`src/rtl/hs_rr_arbiter.sv`:
```
// hs_rr_arbiter: round-robin N:1 valid/ready arbiter with burst lock
// and a registered output stage tagged with the source index.
module hs_rr_arbiter #(
   parameter int WIDTH = 8,
   parameter int N     = 4,
   parameter int BURST = 4,
   parameter int SW    = $clog2(N)
) (
   input  logic               clk,
   input  logic               rst_n,
   input  logic               en,
   input  logic [N-1:0]       m_valid,
   input  logic [N*WIDTH-1:0] m_data,
   output logic [N-1:0]       m_ready,
   output logic               out_valid,
   output logic [WIDTH-1:0]   out_data,
   output logic [SW-1:0]      out_src,
   input  logic               out_ready
);

   typedef enum logic {UNLOCKED, LOCKED} state_t;

   localparam logic [7:0] BLAST = 8'(BURST);

   state_t           state;
   logic [SW-1:0]    ptr;
   logic [SW-1:0]    ptr_lock;
   logic [SW-1:0]    base;
   logic [SW-1:0]    gnt;
   logic [7:0]       beat_cnt;
   logic             gnt_vld;
   logic             free;
   logic             accept;
   logic             lock_live;
   logic [WIDTH-1:0] lane;

   assign free      = !out_valid || out_ready;
   assign lock_live = (state == LOCKED) && m_valid[ptr_lock];
   assign base      = (state == LOCKED) ? ptr_lock : ptr;

   // Descending scan: the smallest offset from base is written last and wins.
   always_comb begin
      int idx;
      gnt     = '0;
      gnt_vld = 1'b0;
      idx     = 0;
      if (lock_live) begin
         gnt     = ptr_lock;
         gnt_vld = 1'b1;
      end else begin
         for (int k = N; k >= 1; k--) begin
            idx = int'(base) + k;
            if (idx >= N) idx = idx - N;
            if (m_valid[idx]) begin
               gnt     = SW'(idx);
               gnt_vld = 1'b1;
            end
         end
      end
   end

   always_comb begin
      m_ready = '0;
      if (rst_n && free && en && gnt_vld) m_ready[gnt] = 1'b1;
   end

   assign accept = |(m_valid & m_ready);
   assign lane   = m_data[int'(gnt)*WIDTH +: WIDTH];

   always_ff @(posedge clk or negedge rst_n) begin
      if (!rst_n) begin
         out_valid <= 1'b0;
         out_data  <= '0;
         out_src   <= '0;
         ptr       <= SW'(N-1);
         ptr_lock  <= '0;
         beat_cnt  <= '0;
         state     <= UNLOCKED;
      end else begin
         if (accept) begin
            out_valid <= 1'b1;
            out_data  <= lane;
            out_src   <= gnt;
         end else if (out_ready) begin
            out_valid <= 1'b0;
         end

         unique case (state)
            UNLOCKED: begin
               if (accept) begin
                  if (BURST == 1) begin
                     ptr <= gnt;
                  end else begin
                     ptr_lock <= gnt;
                     beat_cnt <= 8'd1;
                     state    <= LOCKED;
                  end
               end
            end
            LOCKED: begin
               if (free && en) begin
                  if (lock_live) begin
                     if (beat_cnt + 8'd1 == BLAST) begin
                        ptr      <= ptr_lock;
                        beat_cnt <= '0;
                        state    <= UNLOCKED;
                     end else begin
                        beat_cnt <= beat_cnt + 8'd1;
                     end
                  end else begin
                     // Lock dropped; a same-cycle winner starts a fresh burst.
                     ptr <= ptr_lock;
                     if (accept) begin
                        ptr_lock <= gnt;
                        beat_cnt <= 8'd1;
                     end else begin
                        beat_cnt <= '0;
                        state    <= UNLOCKED;
                     end
                  end
               end
            end
            default: state <= UNLOCKED;
         endcase
      end
   end

endmodule

```
`config.mk`:
```
export PLATFORM = ihp-sg13g2
export DESIGN_NAME = hs_rr_arbiter
export DESIGN_NICKNAME = d
export VERILOG_FILES = /design/src/rtl/hs_rr_arbiter.sv
export SDC_FILE = /design/constraint.sdc
export NUM_CORES = 1
export LEC_CHECK = 0
export BUFFER_PORTS_ARGS = -buffer_cell sg13g2_buf_2
export CAP_MARGIN = 20
export CORE_UTILIZATION = 50
export DETAILED_ROUTE_END_ITERATION = 7
export PLACE_DENSITY = 0.77
export SLEW_MARGIN = 20
export SYNTH_ARGS = -nofsm -noshare
export SYNTH_HDL_FRONTEND = slang
export SYNTH_SLANG_ARGS = --single-unit
```
`constraint.sdc`:
```
create_clock -name clk -period 2.95 [get_ports clk]
set_clock_uncertainty 0.15 [all_clocks]
set_input_delay 0.59 -clock clk [delete_from_list [all_inputs] [get_ports clk]]
set_output_delay 0.59 -clock clk [all_outputs]
set_load 0.03 [all_outputs]
```
==> impl_metrics.py, run 1 <==
metrics = {
    "die": {
        "row_count": 20,
        "ioPinCount": 55,
        "taps": 0,
        "initial_utilization_pct": 51.8,
        "core-area_mm2": 0.00588,
        "dieArea_mm2": 0.0128,
        "die_h_um": 113,
        "fp.dieW_um": 113,
    },
    "worst_setup_path": {
        "crit_type": "input pin to primary output",
        "critPathRequiredTime_ns": 2.21,
        "slowest_stage": "and2_1",
        "crit_start": "m_valid[1]",
        "crit_top_cell": "buf_2",
        "cp_max_fo": 6,
        "cp.arrival_ns": 1.72,
        "regToRegStartpoint": "state",
        "crit_chain": "buf_2, mux2_1, a22oi_1, buf_1, and2_1, o21ai_1, nor2_1, buf_2",
        "critPathMaxStageDelay_ns": 0.19,
        "end_kind": "primary output",
        "start_kind": "input pin",
    },
    "timing": {
        "finalMaxSlewViolations": 0,
        "finalSetupViolCount": 0,
        "relSlewSlack_pct": 78.0,
        "min_period_over_period_pct": 83.2,
        "finalWorstSetupSlack_ns": 0.495,
        "rsz0062_at_grt": "no",
        "drv_fanout": 0,
        "fin_crit_ns": 2.46,
        "hold_viol": 0,
        "setup_tns_ns": 0,
        "fmax_mhz": 407,
        "worst_slew_pin_slew_ns": 0.551,
    },
    "yosys": {
        "yosysTopAreaCell": "dfrbpq_1",
        "synth_cell_type_count": 26,
        "yosys_warnings": 1,
        "syn_area_mm2": 0.00305,
        "syn_area_per_cell_um2": 14.1,
        "synth_area_leaders": "dfrbpq_1 39%, mux2_1 7.1%, a22oi_1 6.8%, o21ai_1 6.3%, nand2_1 6.2%",
        "yosysTopAreaCellShare_pct": 38.6,
        "ys_seq_area_share_pct": 38.6,
        "syn_inst": 216,
        "ys_seq_elements": 24,
        "synth_fp_nets": 256,
    },
    "global_route": {
        "antenna_found_initial": 0,
        "grt_overflow": 0,
        "grt.total_usage_pct": 7.43,
        "grt_max_degree": 9,
        "grt_pass1_vias": 1744,
        "grt_pass1_wl_um": 10600,
    },
    "pwr": {
        "irDropWorstVdd_mv": 3.20,
        "cellPowerDensity_mw_per_mm2": 380,
        "totalPowerFinal_uw": 1350,
        "p_leak_uw": 0.160,
    },
    "min_path": {
        "worstHoldStart": "out_data[7]",
        "hold_class": "flip-flop to flip-flop",
    },
    "clocking": {
        "hold_buffers": 0,
        "clockRootBuffer": "buf_4",
        "clockBufferDepth": 2,
        "clkSlewWorstSetupHoldPaths_ns": 0.04,
        "clkLatencyLatePin_ns": 0.20,
        "cts_made_buffers": 5,
        "clock-sinks": 24,
        "post_cts_resized": 0,
        "htree_levels": 2,
        "postCtsSetupBuffers": 0,
        "tritoncts": "built",
    },
    "placed_design": {
        "io_buffers": 54,
        "place.gp.congestion": 0.520,
        "pre_cts_ws_ns": 0.527,
        "placed_area_mm2": 0.00347,
        "dpl.hpwl_um": 5540,
    },
    "cells_and_area": {
        "layout_commonest_cell": "buf_2",
        "finalInstanceArea_mm2": 0.00355,
        "final_core_util_pct": 60.3,
        "diodes": 0,
        "drive_above_1_share_pct": 22.6,
        "fin_nets": 316,
        "fillers": 347,
        "final_cell_mix": "54 x buf_2, 26 x nor2_1, 26 x nand2_1, 24 x dfrbpq_1, 21 x o21ai_1",
        "syn_to_final_growth_pct": 16.4,
    },
    "detailed_routing": {
        "routed_wl_um": 6810,
        "drc": 0,
        "first_iter_violations": 89,
        "wire_per_inst_um": 24.9,
        "via_count": 1720,
        "first_pass_iters": 4,
        "dr_wl_metal4_um": 262,
        "vias_per_cell": 6.28,
        "wl_metal3_um": 2950,
        "antenna_left": 0,
        "wirelength_metal2_um": 3570,
    },
    "run": {
        "maxCapViolCount": 0,
    },
    "status": {
        "status": "finished, final reports clean",
    },
}
-- worst paths after layout --
kind / end / slack [ns] / cells after the start
max: m_ready[2] / 0.49 / 8
min: out_data[7] / 0.15 / 2
max reg2reg: out_data[2] / 0.83 / 9
min reg2reg: out_data[7] / 0.15 / 2
max in group asynchronous: beat_cnt[1] / 1.64 / 3
min in group asynchronous: out_data[3] / 0.49 / 1
-- area by class of cell --
cell class	count	area, um2	area share, %
clock buffers	5	72.6	2.05
flip-flops and latches	24	1180	33.2
repair buffers	63	555	15.7
inverters	17	92.5	2.61
multi-input cells	165	1650	46.5
-- flip-flops by register name, indices dropped and copies added (netlist names) --
name       cells
out_valid      1
out_data       8
ptr            2
beat_cnt       8
ptr_lock       2
state          1
out_src        2
-- cells by family after synthesis --
family	after synthesis	share of synthesized area, %
AND/OR/NAND/NOR	89	24.2
flip-flops	24	38.6
AO/OA/AOI/OAI	63	22.1
multiplexers	13	7.80
buffers and inverters	27	7.27
-- synthesized netlist by cell type --
| library cell | instances |
|---|---|
| and3_1 | 2 |
| nand3_1 | 4 |
| buf_1 | 7 |
| buf_16 | 1 |
| a22oi_1 | 19 |
| a221oi_1 | 10 |
| nor2_1 | 26 |
| and2_1 | 8 |
| a21o_1 | 4 |
| nand2_2 | 2 |
| buf_8 | 1 |
| or2_1 | 5 |
| nand3b_1 | 2 |
| nor3_1 | 3 |
| inv_1 | 17 |
| a21oi_1 | 9 |
| dfrbpq_1 | 24 |
| nand2b_1 | 4 |
| o21ai_1 | 21 |
| nand2_1 | 26 |
| mux2_2 | 1 |
| mux2_1 | 12 |
| buf_2 | 1 |
| or3_1 | 1 |
| nor2b_1 | 5 |
| nor4_1 | 1 |
-- power by group --
part           switching (uW)  internal, uW
sequential               55.6           582
combinational             341           234
clock                    70.9          62.6
total                     467           878
-- metrics by stage --
step / std cells / hold slack [ns]
3_3_place_gp: 269 / 0.136
2_1_floorplan: 216 / 0.121
4_1_cts: 274 / 0.154
6_report: 274 / 0.153
5_1_grt: 274 / 0.171
3_5_place_dp: 269 / 0.141
-- per-layer routing --
metal / part of all wire [%] / GRT usage, % / vias up
Metal4: 3.8 / 0 / 4
Metal5: 0.44 / 0 / -
Metal3: 43 / 12.1 / 57
Metal1: - / - / 894
Metal2: 52 / 18.3 / 765
-- worst max-delay path, delay by kind of cell --
family	cells	cell delay (ns)
AND/OR/NAND/NOR	2	0.27
buffers and inverters	3	0.39
AO/OA/AOI/OAI	2	0.30
multiplexers	1	0.15
(Power assumes the default switching activity.)
==> run 2, diff against run 1 <==
==> constraint.sdc (replaced) <==
create_clock -name clk -period 2.6 [get_ports clk]
set_clock_uncertainty 0.15 [all_clocks]
set_input_delay 0.52 -clock clk [delete_from_list [all_inputs] [get_ports clk]]
set_output_delay 0.52 -clock clk [all_outputs]
set_load 0.03 [all_outputs]
==> run 2 against run 1 <==
  * Sequential power rose by 13%
  * Worst hold slack got worse by 0.0047 ns
  * Die area did not move
  * Via count fell by 2.0%
  * Total power rose by 12%
  * Worst setup slack got worse by 0.24 ns
  * Cell count did not move
  * Global-route usage fell by 0.50 points
  * Core utilization did not move
  * Clock power rose by 12%
  * First-iteration DRC count rose by 16%
  * Routed wire length fell by 6.0%
==> impl_metrics.py, run 2 (synthesized netlist as in run 1, its figures left out) <==
metrics = {
    "timing": {
        "hold_viol": 0,
        "relSlewSlack_pct": 79.7,
        "drv_fanout": 0,
        "fmax_mhz": 426,
        "finalWorstSetupSlack_ns": 0.253,
        "worst_slew_pin_slew_ns": 0.510,
        "min_period_over_period_pct": 90.3,
        "finalSetupViolCount": 0,
        "setup_tns_ns": 0,
        "fin_crit_ns": 2.35,
        "hold_slack_ns": 0.148,
        "finalMaxSlewViolations": 0,
        "rsz0062_at_grt": "no",
    },
    "cells_and_area": {
        "fin_nets": 316,
        "diodes": 0,
        "syn_to_final_growth_pct": 16.4,
        "fillers": 337,
        "finalInstanceArea_mm2": 0.00355,
        "final_cell_mix": "54 x buf_2, 26 x nor2_1, 26 x nand2_1, 24 x dfrbpq_1, 21 x o21ai_1",
        "multiInputGateArea_mm2": 0.00165,
        "seqCellArea_mm2": 0.00118,
        "drive_above_1_share_pct": 22.6,
        "layout_commonest_cell": "buf_2",
        "top_regs": "beat_cnt x8, out_data x8",
    },
    "die": {
        "taps": 0,
        "die_h_um": 113,
        "initial_utilization_pct": 51.8,
        "core-area_mm2": 0.00588,
        "fp.dieW_um": 113,
        "row_count": 20,
        "ioPinCount": 55,
        "dieArea_mm2": 0.0128,
    },
    "worst_setup_path": {
        "cp_max_fo": 6,
        "crit_cells": 8,
        "worst-r2r-cell-count": 7,
        "end_kind": "primary output",
        "regToRegStartpoint": "ptr_lock[0]",
        "crit_type": "flip-flop to primary output",
        "cp.arrival_ns": 1.68,
        "crit_start": "state",
        "start_kind": "flip-flop",
        "cpLargestDelayFamily": "simple AND/OR/NAND/NOR gates",
        "path_buf_inv": 2,
        "crit_end": "m_ready[0]",
        "critPathMaxStageDelay_ns": 0.34,
        "critPathRequiredTime_ns": 1.93,
        "crit_top_cell": "nor2_1",
        "r2r_end": "out_data[6]",
        "ff2ff_setup_slack_ns": 0.61,
        "crit_chain": "buf_1, or2_1, a22oi_1, a221oi_1, and3_1, nor2_1, nor2_1, buf_2",
        "slowest_stage": "a221oi_1",
    },
    "detailed_routing": {
        "vias_per_cell": 6.15,
        "first_pass_iters": 4,
        "antenna_left": 0,
        "drc": 0,
        "via_count": 1686,
        "routed_wl_um": 6400,
        "first_iter_violations": 103,
        "wire_per_inst_um": 23.4,
    },
    "clocking": {
        "postCtsSetupBuffers": 0,
        "clock-sinks": 24,
        "clockRootBuffer": "buf_4",
        "clkSlewWorstSetupHoldPaths_ns": 0.05,
        "tritoncts": "built",
        "hold_buffers": 0,
        "clkLatencyLatePin_ns": 0.20,
        "post_cts_resized": 0,
        "clockBufferDepth": 2,
        "htree_levels": 2,
        "cts_made_buffers": 5,
    },
    "global_route": {
        "grt_max_degree": 9,
        "grt_pass1_vias": 1713,
        "grt.total_usage_pct": 6.93,
        "grt_overflow": 0,
        "antenna_found_initial": 0,
        "grt_pass1_wl_um": 9860,
    },
    "placed_design": {
        "io_buffers": 54,
        "dpl.hpwl_um": 5240,
        "pre_cts_ws_ns": 0.275,
        "placed_area_mm2": 0.00347,
        "place.gp.congestion": 0.500,
    },
    "run": {
        "maxCapViolCount": 0,
    },
    "status": {
        "status": "finished, final reports clean",
    },
    "pwr": {
        "irDropWorstVdd_mv": 3.66,
        "p_leak_uw": 0.160,
        "cellPowerDensity_mw_per_mm2": 427,
    },
    "min_path": {
        "hold_class": "flip-flop to flip-flop",
    },
}
==> run 2: cell counts in the layout (fill, tap and decap cells not counted) <==
Identical to the previous run, type by type.
==> run 2: cell type report <==
| cell class | instances | area share, % |
|---|---|---|
| multi-input cells | 165 | 46.5 |
| clock buffers | 5 | 2.05 |
| flip-flops and latches | 24 | 33.2 |
| inverters | 17 | 2.61 |
| repair buffers | 63 | 15.7 |
==> run 2: how the worst min path moves through the flow <==
stage / from / to / slack (ns) / cells after the start
after floorplan: beat_cnt[7] / beat_cnt[7] / 0.12 / 1
after global placement: out_data[5] / out_data[5] / 0.14 / 2
after detailed placement: out_data[0] / out_data[0] / 0.14 / 2
after CTS: out_data[0] / out_data[0] / 0.15 / 2
after global routing: out_data[5] / out_data[5] / 0.17 / 2
final: out_data[0] / out_data[0] / 0.15 / 2
==> run 2: per-stage QoR <==
stage / total power [uW] / util [%] / std cells
floorplan: 1230 / - / 216
global placement: 1360 / 59.1 / 269
detailed placement: 1370 / 59.1 / 269
CTS: 1520 / 60.3 / 274
global route: 1600 / 60.3 / 274
finish: 1510 / 60.3 / 274
==> run 2: routing by layer <==
metal	GRT usage, %	routed length [um]	up-vias	share of wire, %
Metal5	0	0	-	0
Metal4	0	110	0	1.7
Metal3	11.6	2860	35	45
Metal2	16.7	3430	760	54
Metal1	-	-	891	-
==> run 2: worst register-to-register path, delay by kind of cell (launching register included) <==
family                 cells  stage delay, ns
DFF                        1            0.29
muxes                      1            0.25
and+or+nand+nor            1            0.13
buffers and inverters      1            0.18
AOI/OAI and AO/OA          4            0.88
==> run 2: power by group <==
group          total (uW)  switching, uW  internal (uW)
Combinational         643            377            266
Clock                 150           78.9           71.0
Sequential            720           60.4            660
==> run 3, diff against run 2 <==
--- a/config.mk
+++ b/config.mk
@@ -10,6 +10,7 @@
 export CORE_UTILIZATION = 50
 export DETAILED_ROUTE_END_ITERATION = 7
 export PLACE_DENSITY = 0.77
+export REMOVE_ABC_BUFFERS = 1
 export SLEW_MARGIN = 20
 export SYNTH_ARGS = -nofsm -noshare
 export SYNTH_HDL_FRONTEND = slang
==> constraint.sdc (replaced) <==
create_clock -name clk -period 2.59 [get_ports clk]
set_clock_uncertainty 0.15 [all_clocks]
set_input_delay 0.518 -clock clk [delete_from_list [all_inputs] [get_ports clk]]
set_output_delay 0.518 -clock clk [all_outputs]
set_load 0.03 [all_outputs]
==> run 3 against run 2 <==
  * Cell count grew 0.73%
  * Non-clock buffer count grew 2
  * Critical path depth grew 1
  * Sequential power is essentially flat
  * Core utilization grew 0.25 points
  * Combinational power grew 2%
  * Design area grew 0.41%
  * Sequential share of layout area shrank 0.14 points
  * Clock power is essentially flat
  * Clock-buffer cell count is the same
  * Flip-flop and latch count is the same
==> impl_metrics.py, run 3 (synthesized netlist as in run 1, its figures left out) <==
metrics = {
    "status": {
        "status": "finished, final reports clean",
    },
    "detailed_routing": {
        "routed_wl_um": 6510,
        "via_count": 1704,
        "wire_per_inst_um": 23.6,
        "drc": 0,
        "antenna_left": 0,
        "wirelength_metal2_um": 3420,
        "dr_wl_metal4_um": 115,
        "vias_per_cell": 6.17,
        "first_pass_iters": 4,
        "first_iter_violations": 97,
        "wl_metal3_um": 2980,
    },
    "pwr": {
        "p_int_uw": 1010,
        "cellPowerDensity_mw_per_mm2": 430,
        "p_leak_uw": 0.162,
        "switching_share_pct": 34.3,
        "power.combinational.fraction_pct": 43.1,
        "irDropWorstVdd_mv": 2.98,
        "pwr-share-seq_pct": 47.3,
        "clock_power_share_pct": 9.6,
        "power_switching_uw": 524,
    },
    "global_route": {
        "grt_max_degree": 9,
        "grt_overflow": 0,
        "grt_pass1_wl_um": 10400,
        "antenna_found_initial": 0,
        "grt_pass1_vias": 1747,
        "grt.total_usage_pct": 7.24,
    },
    "worst_setup_path": {
        "slowest_stage": "buf_1",
        "path_buf_inv": 4,
        "crit_start": "m_valid[3]",
        "r2r_end": "out_data[7]",
        "crit_top_cell": "buf_2",
        "start_kind": "input pin",
        "end_kind": "primary output",
        "worst-r2r-cell-count": 10,
        "crit_chain": "buf_2, inv_1, or3_1, a221oi_1, buf_1, nand2_1, nand3b_1, nor2_1, buf_2",
        "crit_type": "input pin to primary output",
        "cpLargestDelayFamily": "simple AND/OR/NAND/NOR gates",
        "cp_max_fo": 8,
        "cp.arrival_ns": 1.61,
        "critPathRequiredTime_ns": 1.92,
        "critPathMaxStageDelay_ns": 0.21,
        "regToRegStartpoint": "state",
        "ff2ff_setup_slack_ns": 0.70,
    },
    "cells_and_area": {
        "fin_nets": 318,
        "layout_commonest_cell": "buf_2",
        "fillers": 332,
        "top_regs": "beat_cnt x8, out_data x8",
        "drive_above_1_share_pct": 22.5,
        "syn_to_final_growth_pct": 16.9,
        "final_cell_mix": "54 x buf_2, 26 x nor2_1, 26 x nand2_1, 24 x dfrbpq_1, 21 x o21ai_1",
        "diodes": 0,
        "finalInstanceArea_mm2": 0.00356,
    },
    "die": {
        "die_h_um": 113,
        "core-area_mm2": 0.00588,
        "dieArea_mm2": 0.0128,
        "row_count": 20,
        "taps": 0,
        "ioPinCount": 55,
        "initial_utilization_pct": 51.8,
        "fp.dieW_um": 113,
    },
    "timing": {
        "fmax_mhz": 439,
        "worst_slew_pin_slew_ns": 0.494,
        "finalMaxSlewViolations": 0,
        "rsz0062_at_grt": "no",
        "relSlewSlack_pct": 80.3,
        "setup_tns_ns": 0,
        "fin_crit_ns": 2.28,
        "hold_viol": 0,
        "min_period_over_period_pct": 88.0,
        "finalSetupViolCount": 0,
        "drv_fanout": 0,
    },
    "clocking": {
        "clock-sinks": 24,
        "clockRootBuffer": "buf_4",
        "clockBufferDepth": 2,
        "hold_buffers": 0,
        "cts_made_buffers": 5,
        "clkLatencyLatePin_ns": 0.19,
        "tritoncts": "built",
        "clkSlewWorstSetupHoldPaths_ns": 0.04,
        "htree_levels": 2,
        "postCtsSetupBuffers": 0,
        "post_cts_resized": 0,
    },
    "placed_design": {
        "io_buffers": 54,
        "place.gp.congestion": 0.469,
        "dpl.hpwl_um": 5290,
        "placed_area_mm2": 0.00349,
    },
    "min_path": {
        "hold_class": "flip-flop to flip-flop",
        "worstHoldStart": "out_data[5]",
        "holdPathEnd": "out_data[5]",
        "hold_depth": 2,
    },
    "run": {
        "maxCapViolCount": 0,
    },
}
[run 3: cell types whose count changed in the layout (fill, tap and decap cells not counted)]
cell,previous run,this run
buf_1,9,11
[run 3: routing by layer]
metal   vias up  share of wire (%)  GRT usage [%]
Metal3       53                 46           11.6
Metal5        -                  0              0
Metal1      896                  -              -
Metal2      755                 53           18.1
Metal4        0                1.8              0
[run 3: cell type report]
cell class / count / area, um2 / share of cell area [%]
clock buffers: 5 / 72.6 / 2.04
inverters: 17 / 92.5 / 2.60
multi-input cells: 165 / 1650 / 46.3
flip-flops and latches: 24 / 1180 / 33.0
repair buffers: 65 / 570 / 16.0
[run 3: how the worst max path moves through the flow]
stage | endpoint | slack [ns] | depth (start not counted)
2_1_floorplan | m_ready[2] | 0.31 | 6
3_3_place_gp | m_ready[0] | 0.36 | 9
3_5_place_dp | m_ready[0] | 0.33 | 9
4_1_cts | m_ready[0] | 0.33 | 9
5_1_grt | m_ready[1] | 0.15 | 9
6_report | m_ready[1] | 0.31 | 9
[run 3: worst register-to-register path: stages, from the launching register on]
cell and delay (ns):
dfrbpq_1 0.22, buf_1 0.16, nor2_1 0.08, or3_1 0.15
a221oi_1 0.17, buf_1 0.21, a21o_1 0.12, a221oi_1 0.07
buf_1 0.17, a221oi_1 0.19, a22oi_1 0.08
[run 3: power groups by stage]
stage	sequential (uW)	combinational (uW)	clock (uW)
6_report	723	659	147
3_3_place_gp	725	650	0
4_1_cts	723	657	152
5_1_grt	736	726	164
3_5_place_dp	731	652	0
2_1_floorplan	791	385	0
[run 3: metrics by stage]
step / worst slack, ns / hold WS [ns] / util (%) / power [uW] / cells
finish: 0.312 / 0.146 / 60.6 / 1530 / 276
CTS: 0.329 / 0.152 / 60.6 / 1530 / 276
global route: 0.153 / 0.169 / 60.6 / 1630 / 276
detailed placement: 0.330 / 0.138 / 59.3 / 1380 / 271
floorplan: 0.307 / 0.121 / - / 1180 / 206
global placement: 0.361 / 0.134 / 59.3 / 1380 / 271
